--- src/rtl/seg7_pkg.sv ---
// Shared types and constants for the seg7_scan_display 7-segment scan driver.
package seg7_pkg;

   localparam int unsigned SEG_W = 8;

   typedef enum logic {ST_BLANK, ST_DRIVE} state_e;

   // Hex nibble to gfedcba pattern, active-high.
   function automatic logic [6:0] hex2seg(input logic [3:0] nib);
      logic [6:0] pat;
      case (nib)
         4'h0:    pat = 7'h3F;
         4'h1:    pat = 7'h06;
         4'h2:    pat = 7'h5B;
         4'h3:    pat = 7'h4F;
         4'h4:    pat = 7'h66;
         4'h5:    pat = 7'h6D;
         4'h6:    pat = 7'h7D;
         4'h7:    pat = 7'h07;
         4'h8:    pat = 7'h7F;
         4'h9:    pat = 7'h6F;
         4'hA:    pat = 7'h77;
         4'hB:    pat = 7'h7C;
         4'hC:    pat = 7'h39;
         4'hD:    pat = 7'h5E;
         4'hE:    pat = 7'h79;
         default: pat = 7'h71;
      endcase
      return pat;
   endfunction

endpackage

--- src/rtl/seg7_scan_display_if.sv ---
// Producer-side bundle of digit values/controls and the board-facing scan pins.
interface seg7_scan_display_if #(
   parameter int unsigned DIGITS = 6
);
   import seg7_pkg::*;

   logic [4*DIGITS-1:0] hex_in;
   logic [DIGITS-1:0]   dp_in;
   logic [DIGITS-1:0]   en_mask;
   logic                lzb_en;
   logic [DIGITS-1:0]   blink_mask;
   logic [SEG_W-1:0]    seg_out;
   logic [DIGITS-1:0]   cs_out;
   logic                frame_start;

   modport master (
      output hex_in, dp_in, en_mask, lzb_en, blink_mask,
      input  seg_out, cs_out, frame_start
   );

   modport slave (
      input  hex_in, dp_in, en_mask, lzb_en, blink_mask,
      output seg_out, cs_out, frame_start
   );

endinterface

--- src/rtl/seg7_decode.sv ---
// Combinational nibble + decimal point to 8-bit active-high segment pattern.
module seg7_decode
   import seg7_pkg::*;
(
   input  logic [3:0]       nib_i,
   input  logic             dp_i,
   output logic [SEG_W-1:0] pat_o
);

   always_comb begin
      pat_o = {dp_i, hex2seg(nib_i)};
   end

endmodule

--- src/rtl/seg7_scan_display.sv ---
// Multiplexed 7-segment scan driver with frame snapshot, blanking and polarity control.
// Optional digit blinking is built when SEG7_BLINK_EN is defined.
module seg7_scan_display
   import seg7_pkg::*;
#(
   parameter int unsigned DIGITS         = 6,
   parameter int unsigned SCAN_DIV       = 200,
   parameter int unsigned BLANK_CYC      = 4,
   parameter int unsigned SEG_ACTIVE_LOW = 1,
   parameter int unsigned CS_ACTIVE_LOW  = 1,
   parameter int unsigned BLINK_FRAMES   = 64
) (
   input logic                CLK,
   input logic                RSTn,
   seg7_scan_display_if.slave bif
);

   localparam int unsigned CNT_W = (SCAN_DIV > 1) ? $clog2(SCAN_DIV) : 1;
   localparam int unsigned IDX_W = (DIGITS > 1) ? $clog2(DIGITS) : 1;
   localparam int unsigned HEX_W = 4 * DIGITS;

   // XOR masks: inactive level of each output bus, also used to apply polarity
   localparam logic [SEG_W-1:0]  SEG_OFF = (SEG_ACTIVE_LOW != 0) ? {SEG_W{1'b1}} : {SEG_W{1'b0}};
   localparam logic [DIGITS-1:0] CS_OFF  = (CS_ACTIVE_LOW != 0) ? {DIGITS{1'b1}} : {DIGITS{1'b0}};
   localparam state_e            ST_RST  = (BLANK_CYC == 0) ? ST_DRIVE : ST_BLANK;

   logic [CNT_W-1:0]  cnt_q, cnt_d;
   logic [IDX_W-1:0]  idx_q, idx_d;
   state_e            state_q, state_d;

   logic [HEX_W-1:0]  hex_q, hex_d;
   logic [DIGITS-1:0] dp_q, dp_d;
   logic [DIGITS-1:0] en_q, en_d;
   logic              lzb_q, lzb_d;

   logic [SEG_W-1:0]  seg_q, seg_d;
   logic [DIGITS-1:0] cs_q, cs_d;
   logic              fs_q, fs_d;

   logic              snap_c;
   logic [DIGITS-1:0] lz_c;
   logic [DIGITS-1:0] hot_c;
   logic [3:0]        nib_c;
   logic              dp_c;
   logic              sup_c;
   logic [SEG_W-1:0]  pat_c;
   logic              blink_off_c;
   logic [DIGITS-1:0] bmask_c;

   // Slot/digit counters, per-slot FSM and frame snapshot
   always_comb begin
      snap_c  = (cnt_q == '0) && (idx_q == '0);
      cnt_d   = cnt_q + CNT_W'(1);
      idx_d   = idx_q;
      if (cnt_q == CNT_W'(SCAN_DIV - 1)) begin
         cnt_d = '0;
         idx_d = (idx_q == IDX_W'(DIGITS - 1)) ? '0 : idx_q + IDX_W'(1);
      end
      state_d = (32'(cnt_d) < BLANK_CYC) ? ST_BLANK : ST_DRIVE;

      hex_d = hex_q;
      dp_d  = dp_q;
      en_d  = en_q;
      lzb_d = lzb_q;
      if (snap_c) begin
         hex_d = bif.hex_in;
         dp_d  = bif.dp_in;
         en_d  = bif.en_mask;
         lzb_d = bif.lzb_en;
      end
   end

`ifdef SEG7_BLINK_EN
   localparam int unsigned FRM_W = (BLINK_FRAMES > 1) ? $clog2(BLINK_FRAMES) : 1;

   logic [FRM_W-1:0]  frm_q, frm_d;
   logic              ph_q, ph_d;
   logic              bon_q, bon_d;
   logic [DIGITS-1:0] bm_q, bm_d;

   // ph_q is the phase the next frame will use; bon_q holds the phase of the current frame
   always_comb begin
      frm_d = frm_q;
      ph_d  = ph_q;
      bon_d = bon_q;
      bm_d  = bm_q;
      if (snap_c) begin
         bon_d = ph_q;
         bm_d  = bif.blink_mask;
         if (frm_q == FRM_W'(BLINK_FRAMES - 1)) begin
            frm_d = '0;
            ph_d  = ~ph_q;
         end else begin
            frm_d = frm_q + FRM_W'(1);
         end
      end
      blink_off_c = ~bon_d;
      bmask_c     = bm_d;
   end

   always_ff @(posedge CLK or negedge RSTn) begin
      if (!RSTn) begin
         frm_q <= '0;
         ph_q  <= 1'b1;
         bon_q <= 1'b1;
         bm_q  <= '0;
      end else begin
         frm_q <= frm_d;
         ph_q  <= ph_d;
         bon_q <= bon_d;
         bm_q  <= bm_d;
      end
   end
`else
   always_comb begin
      blink_off_c = 1'b0;
      bmask_c     = (BLINK_FRAMES != 0) ? bif.blink_mask : '0;
   end
`endif

   // Leading-zero chain runs from the top digit down; disabled digits let it pass
   always_comb begin
      logic run;
      logic zero;
      lz_c = '0;
      run  = lzb_d;
      zero = 1'b0;
      for (int k = DIGITS - 1; k >= 1; k--) begin
         zero    = (hex_d[4*k +: 4] == 4'h0) && !dp_d[k];
         lz_c[k] = run && zero;
         run     = run && (zero || !en_d[k]);
      end
   end

   // Selected-digit mux and suppression decision
   always_comb begin
      nib_c = 4'h0;
      dp_c  = 1'b0;
      sup_c = 1'b1;
      hot_c = '0;
      for (int k = 0; k < DIGITS; k++) begin
         if (IDX_W'(k) == idx_q) begin
            nib_c    = hex_d[4*k +: 4];
            dp_c     = dp_d[k];
            sup_c    = !en_d[k] || lz_c[k] || (blink_off_c && bmask_c[k]);
            hot_c[k] = 1'b1;
         end
      end
   end

   seg7_decode u_decode (
      .nib_i (nib_c),
      .dp_i  (dp_c),
      .pat_o (pat_c)
   );

   // Output staging: polarity applied last via the off-level masks
   always_comb begin
      seg_d = SEG_OFF;
      cs_d  = CS_OFF;
      fs_d  = snap_c;
      if (state_q == ST_DRIVE && !sup_c) begin
         seg_d = pat_c ^ SEG_OFF;
         cs_d  = hot_c ^ CS_OFF;
      end
   end

   always_ff @(posedge CLK or negedge RSTn) begin
      if (!RSTn) begin
         cnt_q   <= '0;
         idx_q   <= '0;
         state_q <= ST_RST;
         hex_q   <= '0;
         dp_q    <= '0;
         en_q    <= '0;
         lzb_q   <= 1'b0;
         seg_q   <= SEG_OFF;
         cs_q    <= CS_OFF;
         fs_q    <= 1'b0;
      end else begin
         cnt_q   <= cnt_d;
         idx_q   <= idx_d;
         state_q <= state_d;
         hex_q   <= hex_d;
         dp_q    <= dp_d;
         en_q    <= en_d;
         lzb_q   <= lzb_d;
         seg_q   <= seg_d;
         cs_q    <= cs_d;
         fs_q    <= fs_d;
      end
   end

   assign bif.seg_out     = seg_q;
   assign bif.cs_out      = cs_q;
   assign bif.frame_start = fs_q;

endmodule

--- src/flat_wrapper.sv ---
// flat-port wrapper written by rule: the top's interface ports become plain ports
module seg7_scan_display_flat import seg7_pkg::*;
#(
   parameter int unsigned DIGITS         = 6,
   parameter int unsigned SCAN_DIV       = 200,
   parameter int unsigned BLANK_CYC      = 4,
   parameter int unsigned SEG_ACTIVE_LOW = 1,
   parameter int unsigned CS_ACTIVE_LOW  = 1,
   parameter int unsigned BLINK_FRAMES   = 64
)
  (CLK, RSTn, bif_hex_in, bif_dp_in, bif_en_mask, bif_lzb_en, bif_blink_mask, bif_seg_out, bif_cs_out, bif_frame_start);
  seg7_scan_display_if #(.DIGITS(DIGITS)) bif_i ();
  input logic CLK;
  input logic RSTn;
  input wire logic [$bits(bif_i.hex_in)-1:0] bif_hex_in;
  input wire logic [$bits(bif_i.dp_in)-1:0] bif_dp_in;
  input wire logic [$bits(bif_i.en_mask)-1:0] bif_en_mask;
  input wire logic [$bits(bif_i.lzb_en)-1:0] bif_lzb_en;
  input wire logic [$bits(bif_i.blink_mask)-1:0] bif_blink_mask;
  output wire logic [$bits(bif_i.seg_out)-1:0] bif_seg_out;
  output wire logic [$bits(bif_i.cs_out)-1:0] bif_cs_out;
  output wire logic [$bits(bif_i.frame_start)-1:0] bif_frame_start;
  assign bif_i.hex_in = bif_hex_in;
  assign bif_i.dp_in = bif_dp_in;
  assign bif_i.en_mask = bif_en_mask;
  assign bif_i.lzb_en = bif_lzb_en;
  assign bif_i.blink_mask = bif_blink_mask;
  assign bif_seg_out = bif_i.seg_out;
  assign bif_cs_out = bif_i.cs_out;
  assign bif_frame_start = bif_i.frame_start;
  seg7_scan_display #(.DIGITS(DIGITS), .SCAN_DIV(SCAN_DIV), .BLANK_CYC(BLANK_CYC), .SEG_ACTIVE_LOW(SEG_ACTIVE_LOW), .CS_ACTIVE_LOW(CS_ACTIVE_LOW), .BLINK_FRAMES(BLINK_FRAMES)) u_core (.CLK(CLK), .RSTn(RSTn), .bif(bif_i));
endmodule
--- config.mk ---
export PLATFORM = ihp-sg13g2
export DESIGN_NAME = seg7_scan_display_flat
export DESIGN_NICKNAME = d
export VERILOG_FILES = /design/src/rtl/seg7_pkg.sv /design/src/rtl/seg7_scan_display_if.sv /design/src/rtl/seg7_decode.sv /design/src/rtl/seg7_scan_display.sv /design/src/flat_wrapper.sv
export SDC_FILE = /design/constraint.sdc
export NUM_CORES = 1
export LEC_CHECK = 0
export BUFFER_PORTS_ARGS = -buffer_cell sg13g2_buf_2
export CELL_PAD_IN_SITES_DETAIL_PLACEMENT = 0
export CELL_PAD_IN_SITES_GLOBAL_PLACEMENT = 2
export CORE_ASPECT_RATIO = 1.5
export CORE_UTILIZATION = 30
export CTS_CLUSTER_SIZE = 8
export DETAILED_ROUTE_END_ITERATION = 10
export PLACE_DENSITY_LB_ADDON = 0.25
export SETUP_SLACK_MARGIN = 0.1
export SYNTH_ARGS = -nofsm -noshare
export SYNTH_HDL_FRONTEND = slang
export SYNTH_SLANG_ARGS = --single-unit
--- constraint.sdc ---
create_clock -name CLK -period 1.4 [get_ports CLK]
set_input_delay 0.07 -clock CLK [delete_from_list [all_inputs] [get_ports CLK]]
set_output_delay 0.07 -clock CLK [all_outputs]
set_load 0.01 [all_outputs]
==> flow_summary_export.csv, run 1 <==
group,metric,value,unit
run_status,status,"finished, violations left",
run_status,violations,"max-fanout violations, negative setup slack",
floorplan,rows,45,
floorplan,die_h,208,um
floorplan,tap_cells,0,
worst_setup_path,critPathMaxFanout,5,
drt,wl,14100,um
synthesis,syn_nets,366,
clocking,cts_tree,"built",
pwr,p_leak,725,nW
finish,design_area,8970,sq um
sta,rsz0062_at_grt,"yes",
drt,num_vias,3040,
place,dp_hpwl,11200,um
sta,period_minus_slack,1460,ps
synthesis,synth_cell_types,30,
finish,syn2layout_area_growth,50.2,%
global_route,antenna_found_initial,0,
pwr,power_density,593,nW/um^2
drt,wl_per_cell,25.9,um
global_route,grt_pass1_wl,21700,um
sta,drv_fanout,1,
pwr,ir_drop,19.1,mV
drt,ant_nets,0,
clocking,htreeDepth,4,
finish,antenna_cells,0,
sta,setup_viol,8,
synthesis,synth_top_cell_area_share,0.525,
floorplan,dieArea,31200,sq um
synthesis,ys_seq_area_frac,0.525,
sta,slew_headroom,0.872,
finish,final_layout_size_suffix_gt1_frac,0.246,
sta,finalCritPeriodShare,1.04,
synthesis,synth_comb_area_leader,"simple AND/OR/NAND/NOR gates",
pwr,swShare,0.155,
clocking,cts.clk_slew.worst_paths,30,ps
worst_setup_path,cp-start-kind,"flip-flop",
worst_setup_path,r2r_slack,-60,ps
worst_setup_path,cp_data_arrival_time,1610,ps
finish,fin_util,0.460,
place,port_buffers,53,
clocking,clk_latency,300,ps
pwr,seqPwrFrac,0.474,
synthesis,synth_compound_area_frac,0.105,
global_route,grt_pass1_vias,3237,
sta,worstMarginPinSlew,321,ps
synthesis,synth_most_common_cell,"dfrbpq_1",
clocking,root_buffer,"buf_8",
synthesis,syn_inst,321,
synthesis,yosys.area.top_type,"dfrbpq_1",
sta,drv_slew,0,
sta,finalHoldViolCount,0,
finish,fin_nets,577,
sta,finClkSkew,7.39,ps
floorplan,core_area,19500,sq um
job,max_cap_viol_count,0,
global_route,grt_max_degree,17,
synthesis,ys_top_cells_by_count,"dfrbpq_1, mux2_1, inv_1",
pwr,clkPwrFrac,0.467,
drt,drt_first_pass_iters,4,
hold_path,hold_path.class,"input pin to flip-flop",
floorplan,initial_core_util,0.306,
hold_path,hp-start,"bif_dp_in[0]",
drt,routed_via_density,5.59,
worst_setup_path,reg2reg_to,"u_core.bif.cs_out[1]$_DFF_PN1_",
synthesis,avgSynthCellArea,18.6,sq um
worst_setup_path,crit_required,1560,ps
place,placed_cell_area,7150,sq um
place,pre_cts_slack,-182,ps
clocking,cts_sinks,64,
drt,post-route-drc-count,0,
worst_setup_path,r2r_cells,11,
clocking,clk_path_buf_depth,2,
synthesis,synthXorXnorAreaFrac,0.0170,
synthesis,yosysWarnings,1,
synthesis,netlist_area,5970,sq um
pwr,p_int,4.50,mW
clocking,cts-buffers-inserted,17,
synthesis,synth.area.mux_share,0.128,
floorplan,ios,60,
sta,fmax,0.687,GHz
hold_path,hold_end,"u_core.dp_q[0]$_DFF_PN0_",
pwr,power.switching,0.827,mW
synthesis,synth-seq-cells,64,
place,gp_congestion,0.499,
hold_path,worstHoldPathCells,3,
worst_setup_path,worstReg2RegStart,"u_core.cnt_q[5]$_DFF_PN0_",
floorplan,die_x,150,um
global_route,grt_overflow,0,
pwr,total_power,5.32,mW
sta,tns,-277,ps
worst_setup_path,end_kind,"flip-flop",
synthesis,yosys_most_used_dff,"dfrbpq_1",
global_route,track_usage,0.0644,
synthesis,yosys-top-cells-area,"dfrbpq_1, mux2_1, o21ai_1, nand2_1, nand3_1",
synthesis,yosys.area_share.simple,0.180,
sta,setup_ws,-55.1,ps
drt,drt_iter0_drc,206,
worst_setup_path,criticalPathCategory,"flip-flop to flip-flop",
pwr,combPwrFrac,0.060,
[metrics by stage]
stage | hold WS [ps] | cells
6_report | 71.1 | 544
5_1_grt | 64.9 | 544
4_1_cts | 59.2 | 539
3_5_place_dp | 243 | 466
3_3_place_gp | 245 | 465
2_1_floorplan | 166 | 321
[sequential cells by signal, indices dropped and copies added, names as in the netlist]
signal and count:
u_core.hex_q 24, u_core.bif.seg_out 8, u_core.cnt_q 8, u_core.bif.cs_out 6
u_core.dp_q 6, u_core.en_q 6, u_core.idx_q 3, u_core.bif.frame_start 1
u_core.lzb_q 1, u_core.state_q 1
[critical path: stages (launching register included)]
cell and delay (ps):
dfrbpq_2 180, nor4_2 170, nand3_1 130, buf_1 110
buf_8 80, nand4_1 60, a22oi_1 80, o21ai_1 130
buf_1 100, buf_1 70, nor2_2 70, nor4_2 130
[power by group through the flow]
stage | clock (mW) | sequential (mW) | combinational [mW]
2_1_floorplan | 0 | 2.53 | 0.101
3_3_place_gp | 0 | 2.54 | 0.239
3_5_place_dp | 0 | 2.54 | 0.242
4_1_cts | 2.54 | 2.52 | 0.309
5_1_grt | 2.62 | 2.53 | 0.350
6_report | 2.49 | 2.52 | 0.318
[routing by layer]
layer   vias to the layer above  wire length (um)  track usage
Metal5                        -                 2            0
Metal4                        2               566      0.00188
Metal2                     1305              8060        0.172
Metal1                     1643                 -            -
Metal3                       90              5440       0.0918
[repair_timing]
item,4_1_cts,5_1_grt
hold endpoints to repair,35,0
setup buffers,7,5
hold buffers,35,0
endpoints found under the setup margin,44,43
resized for setup,38,19
pin swaps,28,13
[how the worst max path moves through the flow]
stage	start	end	slack, ps	cells after the start
global route	u_core.cnt_q[5]$_DFF_PN0_	u_core.bif.seg_out[0]$_DFF_PN1_	-170	10
finish	u_core.cnt_q[5]$_DFF_PN0_	u_core.bif.cs_out[1]$_DFF_PN1_	-60	11
global placement	u_core.idx_q[2]$_DFFE_PN0P_	u_core.bif.seg_out[0]$_DFF_PN1_	-80	8
detailed placement	u_core.cnt_q[2]$_DFF_PN0_	u_core.en_q[2]$_DFF_PN0_	-180	8
floorplan	u_core.idx_q[0]$_DFFE_PN0P_	u_core.bif.seg_out[0]$_DFF_PN1_	-30	11
CTS	u_core.cnt_q[4]$_DFF_PN0_	u_core.bif.seg_out[3]$_DFF_PN1_	-60	9
[cell type report]
type	instances	area, sq um
fill	1178	10500
sequential	64	3140
multi-input combinational	217	2680
timing repair buffer	208	2160
clock buffer	31	851
inverter	24	138
[placed cells by master (no fill, tap or decap), types with 3 or more instances in the layout]
| cell | count |
|---|---|
| buf_1 | 104 |
| buf_2 | 68 |
| dfrbpq_1 | 60 |
| mux2_1 | 41 |
| dlygate4sd3_1 | 35 |
| o21ai_1 | 22 |
| nand2_1 | 22 |
| inv_1 | 22 |
| buf_16 | 16 |
| nand3_1 | 15 |
| buf_8 | 12 |
| a21oi_1 | 9 |
| a221oi_1 | 9 |
| or4_1 | 8 |
| nor2_1 | 8 |
| a22oi_1 | 8 |
| nand3b_1 | 7 |
| nor3_2 | 6 |
| nand2b_1 | 6 |
| and3_1 | 6 |
| xnor2_1 | 6 |
| nor4_2 | 5 |
| a21o_1 | 5 |
| nor2_2 | 5 |
| nor3_1 | 5 |
| buf_4 | 4 |
| dfrbpq_2 | 4 |
| nor4_1 | 3 |
| nand4_1 | 3 |
| a21oi_2 | 3 |
| a21o_2 | 3 |
[cell families after synthesis]
family	Yosys count
buf+inv	40
xor+xnor	7
simple gates	109
flops	64
compound gates	59
mux	42
Note: power is estimated with default switching activity, not from simulation.
==> run 2: changes to the inputs <==
--- a/config.mk
+++ b/config.mk
@@ -10,6 +10,7 @@
 export CELL_PAD_IN_SITES_GLOBAL_PLACEMENT = 2
 export CORE_ASPECT_RATIO = 1.5
 export CORE_UTILIZATION = 30
+export CTS_BUF_LIST = sg13g2_buf_16
 export CTS_CLUSTER_SIZE = 8
 export DETAILED_ROUTE_END_ITERATION = 10
 export PLACE_DENSITY_LB_ADDON = 0.25
==> run 2 against run 1 <==
The flow still finishes with violations (max-fanout violations, negative setup slack). Setup slack better by 10 ps. Non-clock buffer count shrank 30. Sequential share of layout area grew 1.3 points. Clock skew rose by 1.9 ps. Critical path depth shrank 1. Sequential power is essentially flat. Flip-flop and latch count stayed put. Largest power group unchanged.
==> flow_summary_export.csv, run 2 (synthesis results as in run 1) <==
group,metric,value,unit
run_status,status,"finished, violations left",
run_status,violations,"max-fanout violations, negative setup slack",
sta,rsz0062_at_grt,"yes",
clocking,cts.clk_slew.worst_paths,20,ps
floorplan,ios,60,
clocking,clk_latency,220,ps
global_route,grt_max_degree,17,
pwr,power.switching,0.826,mW
floorplan,tap_cells,0,
worst_setup_path,critPathMaxFanout,4,
drt,route.metal4.wl,401,um
finish,mostFrequentLayoutCells,"buf_1, buf_2, dfrbpq_1, mux2_1, inv_1",
worst_setup_path,cp-start-kind,"flip-flop",
sta,worstMarginPinSlew,368,ps
pwr,swShare,0.158,
finish,fin_nets,547,
drt,num_vias,2923,
finish,antenna_cells,0,
global_route,grt_pass1_vias,3129,
clocking,root_buffer,"buf_16",
sta,fmax,0.692,GHz
finish,syn2layout_area_growth,45.0,%
clocking,cts-buffers-inserted,17,
sta,setup_viol,7,
global_route,antenna_found_initial,0,
pwr,total_power,5.23,mW
sta,period_minus_slack,1440,ps
sta,drv_slew,0,
floorplan,initial_core_util,0.306,
finish,fillers,1193,
clocking,cts_tree,"built",
clocking,htreeDepth,4,
pwr,clkPwrFrac,0.468,
finish,final_layout_size_suffix_gt1_frac,0.263,
global_route,track_usage,0.0631,
sta,slew_headroom,0.853,
global_route,grt_overflow,0,
pwr,p_leak,742,nW
sta,setup_ws,-44.8,ps
floorplan,rows,45,
drt,routed_via_density,5.69,
place,gp_congestion,0.499,
pwr,ir_drop,16.1,mV
drt,post-route-drc-count,0,
place,dp_hpwl,11200,um
finish,largest_register_ffs,24,
pwr,seqPwrFrac,0.482,
worst_setup_path,crit_required,1480,ps
floorplan,die_h,208,um
drt,drt_first_pass_iters,4,
sta,drv_fanout,1,
drt,ant_nets,0,
floorplan,die_x,150,um
floorplan,core_area,19500,sq um
worst_setup_path,end_kind,"flip-flop",
job,max_cap_viol_count,0,
pwr,power_density,604,nW/um^2
drt,drt_iter0_drc,194,
floorplan,dieArea,31200,sq um
place,pre_cts_slack,-182,ps
pwr,combPwrFrac,0.050,
finish,final_common_cell,"buf_1",
place,port_buffers,53,
drt,wl,13700,um
drt,wl_per_cell,26.6,um
pwr,p_int,4.41,mW
global_route,grt_pass1_wl,21100,um
hold_path,hold_path.class,"input pin to flip-flop",
clocking,cts_sinks,64,
worst_setup_path,criticalPathCategory,"flip-flop to flip-flop",
drt,wl_metal2,7930,um
finish,regMostFlops,"u_core.hex_q",
sta,finClkSkew,9.34,ps
sta,finalHoldViolCount,0,
worst_setup_path,cp_data_arrival_time,1520,ps
drt,routed-wl-metal3,5350,um
clocking,clk_path_buf_depth,2,
sta,finalCritPeriodShare,1.03,
[run 2: cell types whose count changed in the layout (fill, tap and decap cells not counted), moves of 2 or more]
cell           before  now
buf_2              68   70
buf_4               4    1
buf_16             16   25
nand2_2             2    4
nand2_1            22   20
buf_8              12    7
inv_1              22   36
dlygate4sd3_1      35    3
buf_1             104   89
[run 2: worst paths after layout]
kind / start / to / slack (ps) / depth (start not counted)
worst max-delay path: u_core.cnt_q[5]$_DFF_PN0_ / u_core.bif.seg_out[0]$_DFF_PN1_ / -40 / 10
worst min-delay path: bif_hex_in[18] / u_core.hex_q[18]$_DFF_PN0_ / 30 / 3
worst max register to register: u_core.cnt_q[5]$_DFF_PN0_ / u_core.bif.seg_out[0]$_DFF_PN1_ / -40 / 10
worst min register to register: u_core.en_q[0]$_DFF_PN0_ / u_core.en_q[0]$_DFF_PN0_ / 310 / 2
max in group asynchronous: RSTn / u_core.bif.cs_out[3]$_DFF_PN1_ / 870 / 3
min in group asynchronous: RSTn / u_core.hex_q[21]$_DFF_PN0_ / 220 / 2
[run 2: per-stage QoR]
step	instance area (sq um)	utilization	cells	setup TNS (ps)	hold WS, ps
after floorplan	5990	-	321	-31.7	166
after global placement	7150	0.366	465	-1030	245
after detailed placement	7150	0.367	466	-3880	243
after CTS	8330	0.427	508	-140	2.64
after global routing	8660	0.444	514	-3080	4.05
final	8660	0.444	514	-126	28.7
[run 2: power by group through the flow]
stage,registers (mW),logic (mW),clock network [mW]
after floorplan,2.53,0.101,0
after global placement,2.54,0.239,0
after detailed placement,2.54,0.242,0
after CTS,2.52,0.254,2.50
after global routing,2.53,0.289,2.58
final,2.52,0.259,2.45
[run 2: final cells by class]
type	instances	area, sq um	area share
Clock buffer	17	771	0.0890
Timing Repair Buffer	178	1870	0.216
Multi-Input combinational cell	217	2660	0.307
Inverter	24	138	0.0159
Sequential cell	64	3140	0.363
Clock inverter	14	76.2	0.00880
[run 2: critical path, stage by stage, from the launching register on]
cell      delay [ps]
dfrbpq_2         180
nor4_2           170
nand3_1          130
buf_2            110
inv_4             40
buf_8             70
and3_1           110
nand3b_1          90
and2_2           130
mux2_1           160
a221oi_1         120
[run 2: timing repair]
item	4_1_cts	5_1_grt
resized for setup	42	27
hold buffers	2	1
pin swaps	30	10
setup endpoints to repair	40	44
endpoints found under the hold margin	2	1
setup buffers	9	5
[run 2: routing by layer]
| layer | share of wire | global-route usage |
|---|---|---|
| Metal5 | 0.00058 | 0 |
| Metal4 | 0.029 | 0.00202 |
| Metal3 | 0.39 | 0.0902 |
| Metal2 | 0.58 | 0.168 |
==> run 3: changes to the inputs <==
--- a/config.mk
+++ b/config.mk
@@ -9,8 +9,7 @@
 export CELL_PAD_IN_SITES_DETAIL_PLACEMENT = 0
 export CELL_PAD_IN_SITES_GLOBAL_PLACEMENT = 2
 export CORE_ASPECT_RATIO = 1.5
-export CORE_UTILIZATION = 30
-export CTS_BUF_LIST = sg13g2_buf_16
+export CORE_UTILIZATION = 35
 export CTS_CLUSTER_SIZE = 8
 export DETAILED_ROUTE_END_ITERATION = 10
 export PLACE_DENSITY_LB_ADDON = 0.25
==> run 3 against run 2 <==
The run still ends with max-fanout violations, negative setup slack unresolved. Clock power is 2% higher. Setup slack better by 36 ps. Cell count is 1.8% higher. Clock skew down 7.3 ps. Register-to-register slack better by 40 ps. Utilization grew 8.6 points. Sequential power about the same. Critical path depth fell by 2. Die area down 12%. Combinational power increased by 17%. Cell area increased by 0.50%. Routed wire length rose by 0.21%.
==> flow_summary_export.csv, run 3 (synthesis results as in run 1) <==
group,metric,value,unit
run_status,status,"finished, violations left",
run_status,violations,"max-fanout violations, negative setup slack",
clocking,cts.clk_slew.worst_paths,30,ps
sta,drv_fanout,1,
sta,whs,91.1,ps
sta,finalHoldViolCount,0,
sta,drv_slew,0,
pwr,p_leak,553,nW
worst_setup_path,crit_required,1550,ps
sta,fmax,0.710,GHz
drt,routed-wl-metal3,5010,um
hold_path,hold_path.class,"input pin to flip-flop",
worst_setup_path,criticalPathCategory,"flip-flop to flip-flop",
worst_setup_path,cp_data_arrival_time,1560,ps
finish,fin_nets,556,
global_route,grt_max_degree,17,
finish,largest_register_ffs,24,
worst_setup_path,cp-start-kind,"flip-flop",
floorplan,die_h,195,um
finish,final_common_cell,"buf_1",
global_route,track_usage,0.0716,
drt,ant_nets,0,
floorplan,ios,60,
drt,wl,13700,um
drt,route.metal4.wl,707,um
place,port_buffers,53,
floorplan,rows,41,
place,dp_hpwl,10600,um
sta,worstMarginPinSlew,341,ps
sta,setup_ws,-8.83,ps
worst_setup_path,end_kind,"flip-flop",
global_route,grt_pass1_vias,3149,
clocking,cts-buffers-inserted,17,
sta,slew_headroom,0.864,
finish,multi_input_area,2620,sq um
job,max_cap_viol_count,0,
drt,num_vias,3026,
sta,finalCritPeriodShare,1.01,
finish,fin_util,0.530,
finish,final_layout_size_suffix_gt1_frac,0.229,
drt,wl_metal2,8000,um
finish,regMostFlops,"u_core.hex_q",
sta,period_minus_slack,1410,ps
sta,rsz0062_at_grt,"yes",
floorplan,die_x,142,um
sta,setup_viol,5,
drt,wl_per_cell,26.2,um
drt,drt_first_pass_iters,4,
clocking,root_buffer,"buf_8",
place,gp_congestion,0.481,
floorplan,dieArea,27600,sq um
global_route,antenna_found_initial,0,
clocking,clk_path_buf_depth,2,
worst_setup_path,critPathMaxFanout,5,
sta,finClkSkew,2.00,ps
drt,post-route-drc-count,0,
finish,antenna_cells,0,
finish,syn2layout_area_growth,45.8,%
global_route,grt_pass1_wl,21400,um
finish,fillers,912,
finish,mostFrequentLayoutCells,"buf_1, buf_2, dfrbpq_1, mux2_1, dlygate4sd3_1",
floorplan,initial_core_util,0.363,
clocking,cts_tree,"built",
pwr,ir_drop,14.3,mV
floorplan,tap_cells,0,
drt,drt_iter0_drc,213,
finish,regArea,3140,sq um
clocking,cts_sinks,64,
floorplan,core_area,16400,sq um
drt,routed_via_density,5.79,
clocking,htreeDepth,4,
pwr,power_density,610,nW/um^2
global_route,grt_overflow,0,
clocking,clk_latency,290,ps
[run 3: cell count changes in the layout (fill, tap and decap cells not counted), sizes merged]
cell | before | now
inv | 38 | 24
dlygate4sd3 | 3 | 37
buf | 192 | 181
[run 3: critical path, stage by stage (launching register included)]
cell	delay, ps
dfrbpq_2	190
nor4_2	160
buf_2	120
nand2_2	110
mux2_1	190
a21oi_2	110
xnor2_1	120
mux2_1	130
a221oi_1	130
[run 3: final cells by class]
class | count | area share
sequential | 64 | 0.361
multi-input combinational | 217 | 0.301
timing repair buffer | 187 | 0.225
clock buffer | 31 | 0.0977
inverter | 24 | 0.0158
[run 3: worst paths after layout]
kind	start	to	slack (ps)	cells after the start
worst max-delay path	u_core.cnt_q[4]$_DFF_PN0_	u_core.bif.seg_out[0]$_DFF_PN1_	-9	8
worst min-delay path	bif_hex_in[0]	u_core.hex_q[0]$_DFF_PN0_	90	4
worst max register to register	u_core.cnt_q[4]$_DFF_PN0_	u_core.bif.seg_out[0]$_DFF_PN1_	-9	8
worst min register to register	u_core.state_q$_DFF_PN0_	u_core.bif.cs_out[0]$_DFF_PN1_	320	2
max in group asynchronous	RSTn	u_core.hex_q[22]$_DFF_PN0_	520	4
min in group asynchronous	RSTn	u_core.cnt_q[4]$_DFF_PN0_	370	2
[run 3: per-layer routing]
metal   vias to the layer above  global-route usage  share of wire
Metal5                        -                   0              0
Metal3                       90              0.0936           0.37
Metal1                     1595                   -              -
Metal4                        0             0.00275          0.052
Metal2                     1341               0.201           0.58
[run 3: power by group]
| part | total [mW] | internal, mW | switching, mW |
|---|---|---|---|
| Combinational | 0.303 | 0.173 | 0.130 |
| Clock | 2.49 | 1.82 | 0.671 |
| Sequential | 2.52 | 2.50 | 0.0264 |
| Total | 5.31 | 4.49 | 0.827 |
[run 3: repair_timing]
action                                 in CTS  in global routing
setup buffers                               7                  5
setup endpoints to repair                  31                 32
endpoints found under the hold margin      36                  2
hold buffers                               36                  1
pin swaps                                   9                  9
gates resized for setup                    27                 18
[run 3: stage by stage]
stage               setup slack [ps]  setup TNS (ps)  cell area, sq um  total power, mW  std cells
floorplan                      -31.7           -31.7              5990             2.63        321
CTS                             20.4               0              8540             5.36        517
global route                    -129           -1370              8710             5.48        523
detailed placement              -119            -505              6970             2.77        443
finish                         -8.83           -29.5              8710             5.31        523
global placement               -67.6            -315              6970             2.77        443
